[src/rtl/sipo_frame_rx.sv]
`default_nettype none
// ============================================================================
// Module   : sipo_frame_rx
// Purpose  : Serial-to-parallel frame receiver. Samples one bit of `si` per
//            clock, recognises a start-bit framed word (LSB first), checks an
//            optional even-parity bit and the stop bit, and hands the word to
//            a valid/ready holding register. Bad frames and overruns are
//            reported as one-cycle error pulses.
// Ports    : clk        - clock, rising edge
//            rst        - asynchronous active-high reset
//            si         - serial line, idle high
//            rx_data    - received word (first bit received in bit 0)
//            rx_valid   - rx_data holds an undelivered word
//            rx_ready   - consumer accepts when rx_valid && rx_ready
//            parity_err - pulse: parity mismatch, word discarded
//            frame_err  - pulse: stop bit low, word discarded
//            overrun    - pulse: good word dropped, holding register full
// Revision : 1.0 - initial release
// ============================================================================
module sipo_frame_rx #(
    parameter int WIDTH     = 8,
    parameter int PARITY_EN = 1
) (
    input  logic             clk,
    input  logic             rst,
    input  logic             si,
    output logic [WIDTH-1:0] rx_data,
    output logic             rx_valid,
    input  logic             rx_ready,
    output logic             parity_err,
    output logic             frame_err,
    output logic             overrun
);

    localparam int CNT_W = (WIDTH > 2) ? $clog2(WIDTH) : 1;
    localparam logic [CNT_W-1:0] C_LAST_BIT = CNT_W'(WIDTH - 1);

    localparam logic [2:0] S_IDLE   = 3'd0;
    localparam logic [2:0] S_DATA   = 3'd1;
    localparam logic [2:0] S_PARITY = 3'd2;
    localparam logic [2:0] S_STOP   = 3'd3;
    localparam logic [2:0] S_BREAK  = 3'd4;

    logic [2:0]       r_state,  w_state_d;
    logic [CNT_W-1:0] r_cnt,    w_cnt_d;
    logic [WIDTH-1:0] r_shift,  w_shift_d;
    logic             r_par,    w_par_d;
    logic [WIDTH-1:0] r_data,   w_data_d;
    logic             r_valid,  w_valid_d;
    logic             r_perr,   w_perr_d;
    logic             r_ferr,   w_ferr_d;
    logic             r_ovr,    w_ovr_d;

    logic w_par_bad;
    logic w_take;
    logic w_good;

    // Even parity: data bits XOR parity bit must be zero. Without a parity
    // bit the check is disabled and r_par is never written.
    assign w_par_bad = (PARITY_EN != 0) && ((^r_shift) ^ r_par);
    assign w_take    = r_valid && rx_ready;
    assign w_good    = (r_state == S_STOP) && si && !w_par_bad;

    always_comb begin
        w_state_d = r_state;
        w_cnt_d   = r_cnt;
        w_shift_d = r_shift;
        w_par_d   = r_par;
        w_data_d  = r_data;
        w_valid_d = r_valid;
        w_perr_d  = 1'b0;
        w_ferr_d  = 1'b0;
        w_ovr_d   = 1'b0;

        // Consumer handshake; a same-cycle load below overrides the clear.
        if (w_take) begin
            w_valid_d = 1'b0;
        end

        case (r_state)
            S_IDLE: begin
                if (!si) begin
                    w_state_d = S_DATA;
                    w_cnt_d   = '0;
                end
            end
            S_DATA: begin
                w_shift_d[r_cnt] = si;
                w_cnt_d          = r_cnt + 1'b1;
                if (r_cnt == C_LAST_BIT) begin
                    w_state_d = (PARITY_EN != 0) ? S_PARITY : S_STOP;
                end
            end
            S_PARITY: begin
                w_par_d   = si;
                w_state_d = S_STOP;
            end
            S_STOP: begin
                if (!si) begin
                    // Frame error outranks parity error.
                    w_ferr_d  = 1'b1;
                    w_state_d = S_BREAK;
                end else begin
                    w_state_d = S_IDLE;
                    if (w_par_bad) begin
                        w_perr_d = 1'b1;
                    end else if (!r_valid || w_take) begin
                        w_data_d  = r_shift;
                        w_valid_d = 1'b1;
                    end else begin
                        w_ovr_d = 1'b1;
                    end
                end
            end
            S_BREAK: begin
                // A held-low line is not a start bit; wait for it to rise.
                if (si) begin
                    w_state_d = S_IDLE;
                end
            end
            default: begin
                w_state_d = S_IDLE;
            end
        endcase
    end

    always_ff @(posedge clk or posedge rst) begin
        if (rst) begin
            r_state <= S_IDLE;
            r_cnt   <= '0;
            r_shift <= '0;
            r_par   <= 1'b0;
            r_data  <= '0;
            r_valid <= 1'b0;
            r_perr  <= 1'b0;
            r_ferr  <= 1'b0;
            r_ovr   <= 1'b0;
        end else begin
            r_state <= w_state_d;
            r_cnt   <= w_cnt_d;
            r_shift <= w_shift_d;
            r_par   <= w_par_d;
            r_data  <= w_data_d;
            r_valid <= w_valid_d;
            r_perr  <= w_perr_d;
            r_ferr  <= w_ferr_d;
            r_ovr   <= w_ovr_d;
        end
    end

    assign rx_data    = r_data;
    assign rx_valid   = r_valid;
    assign parity_err = r_perr;
    assign frame_err  = r_ferr;
    assign overrun    = r_ovr;

endmodule
`default_nettype wire
[config.mk]
export PLATFORM = ihp-sg13g2
export DESIGN_NAME = sipo_frame_rx
export DESIGN_NICKNAME = d
export VERILOG_FILES = /design/src/rtl/sipo_frame_rx.sv
export SDC_FILE = /design/constraint.sdc
export NUM_CORES = 1
export LEC_CHECK = 0
export BUFFER_PORTS_ARGS = -buffer_cell sg13g2_buf_2
export CAP_MARGIN = 20
export CORE_MARGIN = 22
export CORE_UTILIZATION = 51
export DETAILED_ROUTE_END_ITERATION = 8
export MAX_ROUTING_LAYER = Metal4
export PLACE_DENSITY = 0.77
export SYNTH_ARGS = -nofsm -noshare
export SYNTH_HDL_FRONTEND = slang
export SYNTH_SLANG_ARGS = --single-unit
[constraint.sdc]
create_clock -name clk -period 1 [get_ports clk]
set_input_delay 0.2 -clock clk [delete_from_list [all_inputs] [get_ports clk]]
set_output_delay 0.2 -clock clk [all_outputs]
set_load 0.05 [all_outputs]
==> results_dict.tcl, run 1 <==
set metrics [dict create \
    fillerInstances 224 \
    numClockSinks 27 \
    fmax_ghz 0.903 \
    rr_startpoint "r_shift[2]" \
    cp.arrival_ns 1.19 \
    synth_cell_types 24 \
    run_status "finished with violations" \
    route.detailed.wl_per_inst_um 21.9 \
    path_class "reg -> reg" \
    taps 0 \
    drv_cap 0 \
    drc 0 \
    metal3RoutedLength_mm 1.29 \
    detailed_place_hpwl_mm 2.71 \
    cts-hold-fix-buffers 0 \
    vdd_drop_max_v 0.00966 \
    ratio_of_cells_with_drive_above_1_in_the_final_layout 0.237 \
    failed_checks "negative setup slack" \
    via_count_of_the_first_global_routing_pass 882 \
    dr.first_iter.drc_count 22 \
    initial_utilization 0.529 \
    clock_path_buffers 2 \
    slew_viol_final 0 \
    grt_antenna_before_repair 0 \
    slew_at_the_pin_closest_to_its_max_slew_limit_ns 0.203 \
    setup_slack_ns -0.107 \
    insertion_delay_ns 0.20 \
    gr-usage-all-layers 0.0583 \
    routed-via-count 840 \
    placeableCoreArea_um2 4260 \
    total_wire_length_mm 3.41 \
    worst-path-max-fanout 8 \
    setup_violations 8 \
    synth-seq-cells 27 \
    p_leak_uw 0.113 \
    dieArea_um2 12200 \
    worst_setup_hold_path_clk_slew_ns 0.08 \
    grt_setup_unrepaired "true" \
    grt_max_degree 9 \
    antenna_cells_inserted 0 \
    timing.final.crit_share 1.11 \
    syn2layout_area_growth_pct 18.1 \
    drt-metal2-wl_mm 2.09 \
    length_of_the_first_detailed_routing_pass_in_iterations 4 \
    ys.warnings.count 1 \
    synthCells 108 \
    cts_tree "done" \
    timing.hold.worst_path_depth 3 \
    power_density_nw_per_um2 1540 \
    worstRegToRegCells 5 \
    hold_path.startpoint "rx_ready" \
    detail_route.vias_per_cell 5.38 \
    number_of_input_and_output_port_buffers_inserted 15 \
    worstSetupEndpointType "flop" \
    die_w_um 110 \
    hold_viol_final 0 \
    nets 161 \
    grt_first_pass_wirelength_mm 5.49 \
    grt_remaining_overflow 0 \
    clock_buffer_count_from_cts 5 \
    drt.antenna.violating_nets 0 \
    cts_root_buffer "sg13g2_buf_2" \
    synthesis.area_um2 2250 \
    ctsHtreeMaxLevel 2 \
    layout_min_cycle_time_ns 1.11 \
    worst_setup_path_start_kind "flop" \
    dp_worst_setup_slack_ns -0.0858 \
    number_of_primary_i_o_pins 16 \
    die_h_um 110 \
    clock_skew_ns 0.0117 \
    wl_metal4_um 34 \
    final.setup.tns_ns -0.761 \
    synth_nets 112 \
    number_of_placement_rows 17 \
    drv_fanout 0 \
    max_slew_margin 0.919 \
    worst_hold_path_type "in -> reg" \
    cp.required_ns 1.08 \
    gp_routability_congestion 0.609 \
    worstSetupStartpoint "r_shift[2]" \
    avgSynthCellArea_um2 20.8 \
    synth-seq-area-share 0.587 \
]
## worst max-delay path: stages (launching register included)
cell and delay [ns]:
sg13g2_dfrbpq_2 0.21, sg13g2_xnor2_1 0.11, sg13g2_xnor2_1 0.13, sg13g2_nand3b_1 0.14, sg13g2_mux2_2 0.23, sg13g2_mux2_1 0.16
## where the power goes
part / switching (µW) / internal, µW / total, µW
clock: 200 / 103 / 303
combinational: 823 / 807 / 1630
sequential: 168 / 2000 / 2160
## per-stage QoR
step | cell area (µm²) | hold slack (ns) | cells | power [µW] | util
after floorplan | 2250 | 0.280 | 108 | 3250 | -
after global routing | 2660 | 0.206 | 156 | 4310 | 0.624
after global placement | 2550 | 0.308 | 150 | 3670 | 0.600
after detailed placement | 2550 | 0.311 | 150 | 3730 | 0.600
final | 2660 | 0.217 | 156 | 4100 | 0.624
after CTS | 2620 | 0.210 | 156 | 4040 | 0.616
## cell usage after synthesis, drive strengths merged
master / number / share of area
nand3: 6 / 0.024
and3: 1 / 0.0056
nand2b: 2 / 0.0081
dfrbpq: 27 / 0.59
inv: 5 / 0.013
nand3b: 4 / 0.023
nand2: 11 / 0.035
a21oi: 3 / 0.012
xnor2: 8 / 0.052
o21ai: 8 / 0.032
or2: 1 / 0.0048
mux2: 15 / 0.12
nor2: 7 / 0.024
a22oi: 1 / 0.0048
a21o: 2 / 0.011
and2: 1 / 0.0040
buf: 3 / 0.024
nor4: 1 / 0.0048
nor3: 1 / 0.0040
nor2b: 1 / 0.0040
## cells in the final DEF, fill, tap and decap left out, types with 2 or more instances in the layout
master / n
sg13g2_a21o_1: 2
sg13g2_a21oi_1: 3
sg13g2_buf_1: 23
sg13g2_buf_2: 25
sg13g2_dfrbpq_1: 24
sg13g2_dfrbpq_2: 3
sg13g2_inv_1: 5
sg13g2_mux2_1: 14
sg13g2_nand2_1: 11
sg13g2_nand2b_1: 2
sg13g2_nand3_1: 6
sg13g2_nand3b_1: 4
sg13g2_nor2_1: 4
sg13g2_nor2_2: 3
sg13g2_o21ai_1: 8
sg13g2_xnor2_1: 8
## sequential cells by signal (all words and copies together) (netlist names)
signal / flops
r_par: 1
r_shift: 8
rx_data: 8
r_cnt: 3
frame_err: 1
parity_err: 1
r_state: 3
rx_valid: 1
overrun: 1
## cell families (layout without fill, tap and decap cells)
group,count (synthesis),after routing,share of synthesized area
flops,27,27,0.587
xor+xnor,8,8,0.0516
mux,15,15,0.122
simple gates,36,36,0.142
buf+inv,8,56,0.0371
compound gates,14,14,0.0604
## cell type report
cell class	instances	area (µm²)	area share
Clock inverter	1	5.44	0.00205
Inverter	5	29.0	0.0109
Timing Repair Buffer	45	386	0.145
Sequential cell	27	1330	0.500
Clock buffer	5	45.4	0.0171
Multi-Input combinational cell	73	864	0.325
## worst paths after layout
check | end | slack, ns
max in group asynchronous | rx_data[6] | 0.46
worst max-delay path | rx_data[6] | -0.11
min in group asynchronous | r_shift[7] | 0.46
worst min register to register | rx_data[2] | 0.32
worst min-delay path | overrun | 0.22
worst max register to register | rx_data[6] | -0.11
## what timing repair did
| item | in CTS | in global routing |
|---|---|---|
| setup endpoints to repair | 13 | 18 |
| gates resized for setup | 3 | 11 |
| pin swaps | 2 | 5 |
| setup buffers | 1 | 1 |
## per-layer routing
layer	track usage	share of wire
Metal4	0	0.010
Metal2	0.114	0.61
Metal3	0.0599	0.38
Metal5	-	0
(Power assumes the default switching activity.)
==> run 2: changes to the inputs <==
--- a/config.mk
+++ b/config.mk
@@ -5,9 +5,9 @@
 export SDC_FILE = /design/constraint.sdc
 export NUM_CORES = 1
 export LEC_CHECK = 0
-export BUFFER_PORTS_ARGS = -buffer_cell sg13g2_buf_2
+export BUFFER_PORTS_ARGS = -buffer_cell sg13g2_buf_4
 export CAP_MARGIN = 20
-export CORE_MARGIN = 22
+export CORE_MARGIN = 30
 export CORE_UTILIZATION = 51
 export DETAILED_ROUTE_END_ITERATION = 8
 export MAX_ROUTING_LAYER = Metal4
==> results_dict.tcl, run 2 (same netlist as run 1, synthesis figures left out) <==
set metrics [dict create \
    run_status "finished with violations" \
    failed_checks "negative setup slack" \
    numClockSinks 27 \
    grt_setup_unrepaired "true" \
    drv_cap 0 \
    setup_slack_ns -0.135 \
    cp.required_ns 1.09 \
    clock_skew_ns 0.00585 \
    ctsHtreeMaxLevel 2 \
    cts-hold-fix-buffers 0 \
    drv_fanout 0 \
    via_count_of_the_first_global_routing_pass 884 \
    path_class "reg -> reg" \
    cell_area_after_layout_um2 2750 \
    worstSetupEndpointType "flop" \
    placeableCoreArea_um2 4230 \
    dieArea_um2 16000 \
    vdd_drop_max_v 0.0110 \
    worst_setup_path_start_kind "flop" \
    length_of_the_first_detailed_routing_pass_in_iterations 4 \
    route.detailed.wl_per_inst_um 23.2 \
    dr.first_iter.drc_count 76 \
    hold_path.startpoint "rx_ready" \
    fmax_ghz 0.881 \
    cts_tree "done" \
    grt_remaining_overflow 0 \
    detail_route.vias_per_cell 5.56 \
    worst-path-max-fanout 8 \
    cp.arrival_ns 1.23 \
    routed-via-count 878 \
    die_w_um 126 \
    gr-usage-all-layers 0.0453 \
    fillerInstances 203 \
    worst_setup_hold_path_clk_slew_ns 0.07 \
    grt_max_degree 9 \
    total_wire_length_mm 3.67 \
    grt_antenna_before_repair 0 \
    hold_viol_final 0 \
    number_of_input_and_output_port_buffers_inserted 15 \
    layout_min_cycle_time_ns 1.14 \
    timing.hold.worst_path_depth 3 \
    grt_first_pass_wirelength_mm 5.59 \
    detailed_place_hpwl_mm 2.91 \
    timing.final.crit_share 1.14 \
    number_of_placement_rows 17 \
    worstRegToRegCells 5 \
    finish.utilization 0.650 \
    layout_commonest_cell "sg13g2_buf_1" \
    worstSetupStartpoint "r_shift[7]" \
    number_of_primary_i_o_pins 16 \
    antenna_cells_inserted 0 \
    rr_startpoint "r_shift[7]" \
    worst_hold_path_type "in -> reg" \
    slew_at_the_pin_closest_to_its_max_slew_limit_ns 0.182 \
    nets 163 \
    layout.cells.non_filler 158 \
    max_slew_margin 0.927 \
    taps 0 \
    clock_path_buffers 2 \
    ratio_of_cells_with_drive_above_1_in_the_final_layout 0.234 \
    placement.cell_area_um2 2620 \
    top_library_cells_by_usage_in_the_layout_fill_and_taps_aside "sg13g2_buf_1 (25), sg13g2_dfrbpq_1 (23), sg13g2_buf_4 (15)" \
    power_density_nw_per_um2 1530 \
    die_h_um 126 \
    p_leak_uw 0.110 \
    gp_routability_congestion 0.600 \
    initial_utilization 0.533 \
    drc 0 \
    insertion_delay_ns 0.21 \
    numPlacedInstances 147 \
    setup_violations 16 \
    syn2layout_area_growth_pct 22.0 \
    drt.antenna.violating_nets 0 \
    slew_viol_final 0 \
    clock_buffer_count_from_cts 5 \
    cts_root_buffer "sg13g2_buf_2" \
]
run 2: cell count changes in the layout (fill, tap and decap cells not counted):
cell | previous run | this run
sg13g2_nor2_1 | 4 | 5
sg13g2_buf_2 | 25 | 11
sg13g2_nor2_2 | 3 | 2
sg13g2_buf_1 | 23 | 25
sg13g2_dfrbpq_1 | 24 | 23
sg13g2_buf_4 | 1 | 15
sg13g2_dfrbpq_2 | 3 | 4
run 2: repair_timing:
action / 4_1_cts / 5_1_grt
setup endpoints to repair: 13 / 18
resized for setup: 3 / 8
cloned: 0 / 0
pin swaps: 4 / 10
setup buffers: 4 / 4
run 2: power by group:
part	internal, µW	switching (µW)
Sequential	2000	165
Clock	104	211
Combinational	876	863
Total	2980	1240
run 2: worst max-delay path: stages (launching register included):
cell and delay [ns]:
sg13g2_dfrbpq_1 0.21, sg13g2_xnor2_1 0.11, sg13g2_xnor2_1 0.12, sg13g2_xnor2_1 0.15, sg13g2_mux2_2 0.28, sg13g2_mux2_1 0.16
run 2: cell type report:
cell class | instances | area, µm² | share of cell area
multi-input cells | 73 | 860 | 0.313
flip-flops and latches | 27 | 1330 | 0.484
clock inverters | 1 | 5.44 | 0.00198
repair buffers | 47 | 477 | 0.174
inverters | 5 | 29.0 | 0.0106
clock buffers | 5 | 45.4 | 0.0165
run 2: final timing paths:
kind	end	slack, ns
max	rx_data[6]	-0.14
min	overrun	0.23
max reg2reg	rx_data[6]	-0.14
min reg2reg	rx_data[7]	0.33
max in group asynchronous	frame_err	0.44
min in group asynchronous	r_shift[1]	0.31
run 2: layer usage:
layer | share of wire | wire length, µm | up-vias | track usage
Metal1 | - | - | 490 | -
Metal2 | 0.59 | 2150 | 366 | 0.0892
Metal3 | 0.38 | 1410 | 22 | 0.0464
Metal4 | 0.032 | 116 | 0 | 0
Metal5 | 0 | 0 | - | -
run 2: metrics by stage:
stage               TNS (ns)  total power (µW)  worst slack (ns)  hold WS (ns)
finish                 -1.32              4220            -0.135         0.230
CTS                   -0.947              4160            -0.125         0.222
global placement      -0.381              3720           -0.0481         0.312
detailed placement    -0.798              3790            -0.102         0.315
floorplan             -0.483              3250           -0.0603         0.280
global route           -2.21              4430            -0.185         0.220
==> run 3: changes to the inputs <==
--- a/config.mk
+++ b/config.mk
@@ -8,10 +8,11 @@
 export BUFFER_PORTS_ARGS = -buffer_cell sg13g2_buf_4
 export CAP_MARGIN = 20
 export CORE_MARGIN = 30
-export CORE_UTILIZATION = 51
+export CORE_UTILIZATION = 52
+export CTS_BUF_LIST = sg13g2_buf_2
 export DETAILED_ROUTE_END_ITERATION = 8
 export MAX_ROUTING_LAYER = Metal4
-export PLACE_DENSITY = 0.77
+export PLACE_DENSITY = 0.78
 export SYNTH_ARGS = -nofsm -noshare
 export SYNTH_HDL_FRONTEND = slang
 export SYNTH_SLANG_ARGS = --single-unit
==> results_dict.tcl, run 3 (same netlist as run 1, synthesis figures left out) <==
set metrics [dict create \
    run_status "finished with violations" \
    failed_checks "negative setup slack" \
    setup_slack_ns -0.0875 \
    cp.arrival_ns 1.18 \
    drv_fanout 0 \
    top_library_cells_by_usage_in_the_layout_fill_and_taps_aside "sg13g2_dfrbpq_1 (21), sg13g2_buf_1 (19), sg13g2_buf_4 (16)" \
    ratio_of_cells_with_drive_above_1_in_the_final_layout 0.304 \
    dieArea_um2 15800 \
    worstSetupEndpointType "flop" \
    path_class "reg -> reg" \
    slew_viol_final 0 \
    grt_max_degree 9 \
    cts-hold-fix-buffers 0 \
    initial_utilization 0.537 \
    worst_hold_path_type "in -> reg" \
    numPlacedInstances 146 \
    max_slew_margin 0.930 \
    setup_violations 10 \
    fillerInstances 192 \
    grt_antenna_before_repair 0 \
    numClockSinks 27 \
    via_count_of_the_first_global_routing_pass 828 \
    gr-usage-all-layers 0.0440 \
    die_h_um 126 \
    total_wire_length_mm 3.64 \
    route.detailed.wl_per_inst_um 23.0 \
    routed-via-count 853 \
    die_w_um 126 \
    grt_first_pass_wirelength_mm 5.38 \
    clock_skew_ns 0.00287 \
    length_of_the_first_detailed_routing_pass_in_iterations 4 \
    worst_setup_hold_path_clk_slew_ns 0.07 \
    vdd_drop_max_v 0.0199 \
    nets 163 \
    worst_setup_path_start_kind "flop" \
    drt-metal2-wl_mm 2.21 \
    drc 0 \
    detail_route.vias_per_cell 5.40 \
    detailed_place_hpwl_mm 2.87 \
    dr.first_iter.drc_count 45 \
    worst-path-max-fanout 8 \
    grt_setup_unrepaired "true" \
    number_of_placement_rows 17 \
    gp_routability_congestion 0.602 \
    drt.antenna.violating_nets 0 \
    setup.reg_to_reg.worst_slack_ns -0.09 \
    clock_path_buffers 2 \
    power_density_nw_per_um2 1520 \
    setup.worst_path.end "rx_data[6]" \
    worstRegToRegCells 5 \
    cts_tree "done" \
    fmax_ghz 0.920 \
    p_leak_uw 0.107 \
    clock_buffer_count_from_cts 5 \
    number_of_input_and_output_port_buffers_inserted 15 \
    number_of_primary_i_o_pins 16 \
    cp.required_ns 1.09 \
    ctsHtreeMaxLevel 2 \
    insertion_delay_ns 0.21 \
    layout_commonest_cell "sg13g2_dfrbpq_1" \
    syn2layout_area_growth_pct 26.1 \
    placeableCoreArea_um2 4190 \
    wl_metal4_um 16 \
    antenna_cells_inserted 0 \
    rr_startpoint "r_par" \
    grt_remaining_overflow 0 \
    slew_at_the_pin_closest_to_its_max_slew_limit_ns 0.176 \
    layout_min_cycle_time_ns 1.09 \
    timing.final.crit_share 1.09 \
    r2r-end "rx_data[6]" \
    hold_viol_final 0 \
    drv_cap 0 \
    layout.cells.non_filler 158 \
    cts_root_buffer "sg13g2_buf_2" \
    taps 0 \
    final.setup.tns_ns -0.662 \
    metal3RoutedLength_mm 1.41 \
    worstSetupStartpoint "r_par" \
]
-- run 3: changes by cell type in the layout (fill, tap and decap cells not counted) --
cell and delta:
sg13g2_buf_1 -6, sg13g2_buf_2 +3, sg13g2_dfrbpq_1 -2, sg13g2_dfrbpq_2 +2, sg13g2_nand2_1 -2, sg13g2_nand2_2 +2
sg13g2_buf_16 +1, sg13g2_buf_4 +1, sg13g2_buf_8 +1, sg13g2_inv_2 -1, sg13g2_inv_8 +1, sg13g2_nor2_1 -1
sg13g2_nor2_2 +1
-- run 3: power breakdown --
part | switching (µW) | internal, µW | total (µW)
Combinational | 870 | 950 | 1820
Clock | 216 | 104 | 320
Sequential | 176 | 2000 | 2180
Total | 1260 | 3050 | 4320
-- run 3: critical path, stage by stage (launching register included) --
cell             delay (ns)
sg13g2_dfrbpq_2        0.21
sg13g2_xnor2_1         0.10
sg13g2_xnor2_1         0.11
sg13g2_xnor2_1         0.12
sg13g2_mux2_2          0.27
sg13g2_mux2_1          0.16
-- run 3: timing repair --
action,4_1_cts,5_1_grt
pin swaps,4,7
setup buffers,1,6
gates resized for setup,5,22
setup endpoints to repair,14,16
-- run 3: per-stage QoR --
stage	utilization	power (µW)	hold slack [ns]	setup slack (ns)	area, µm²
after floorplan	-	3250	0.280	-0.0603	2250
after global placement	0.623	3720	0.312	-0.0506	2610
after detailed placement	0.623	3800	0.315	-0.0793	2610
after CTS	0.639	4180	0.224	-0.101	2680
after global routing	0.677	4540	0.218	-0.139	2840
final	0.677	4320	0.237	-0.0875	2840
-- run 3: how the worst min path moves through the flow --
| stage | end | from | cells after the start | slack (ns) |
|---|---|---|---|---|
| final | overrun | rx_ready | 3 | 0.24 |
| after global routing | overrun | rx_ready | 3 | 0.22 |
| after floorplan | r_shift[7] | r_shift[7] | 2 | 0.28 |
| after detailed placement | rx_data[7] | rx_data[7] | 1 | 0.32 |
| after global placement | rx_data[7] | rx_data[7] | 1 | 0.31 |
| after CTS | overrun | rx_ready | 3 | 0.22 |
-- run 3: layout make-up --
cell class                 instances  area (µm²)  share of cell area
clock buffer                       5        45.4              0.0160
clock inverter                     1        5.44             0.00192
inverter                           5        39.9              0.0141
multi-input combinational         73         871               0.307
timing repair buffer              47         544               0.192
sequential                        27        1330               0.470
-- run 3: routing by layer --
metal / vias to the layer above / share of wire / track usage
Metal1: 490 / - / -
Metal2: 358 / 0.61 / 0.0841
Metal3: 5 / 0.39 / 0.0471
Metal4: 0 / 0.0044 / 0
Metal5: - / 0 / -
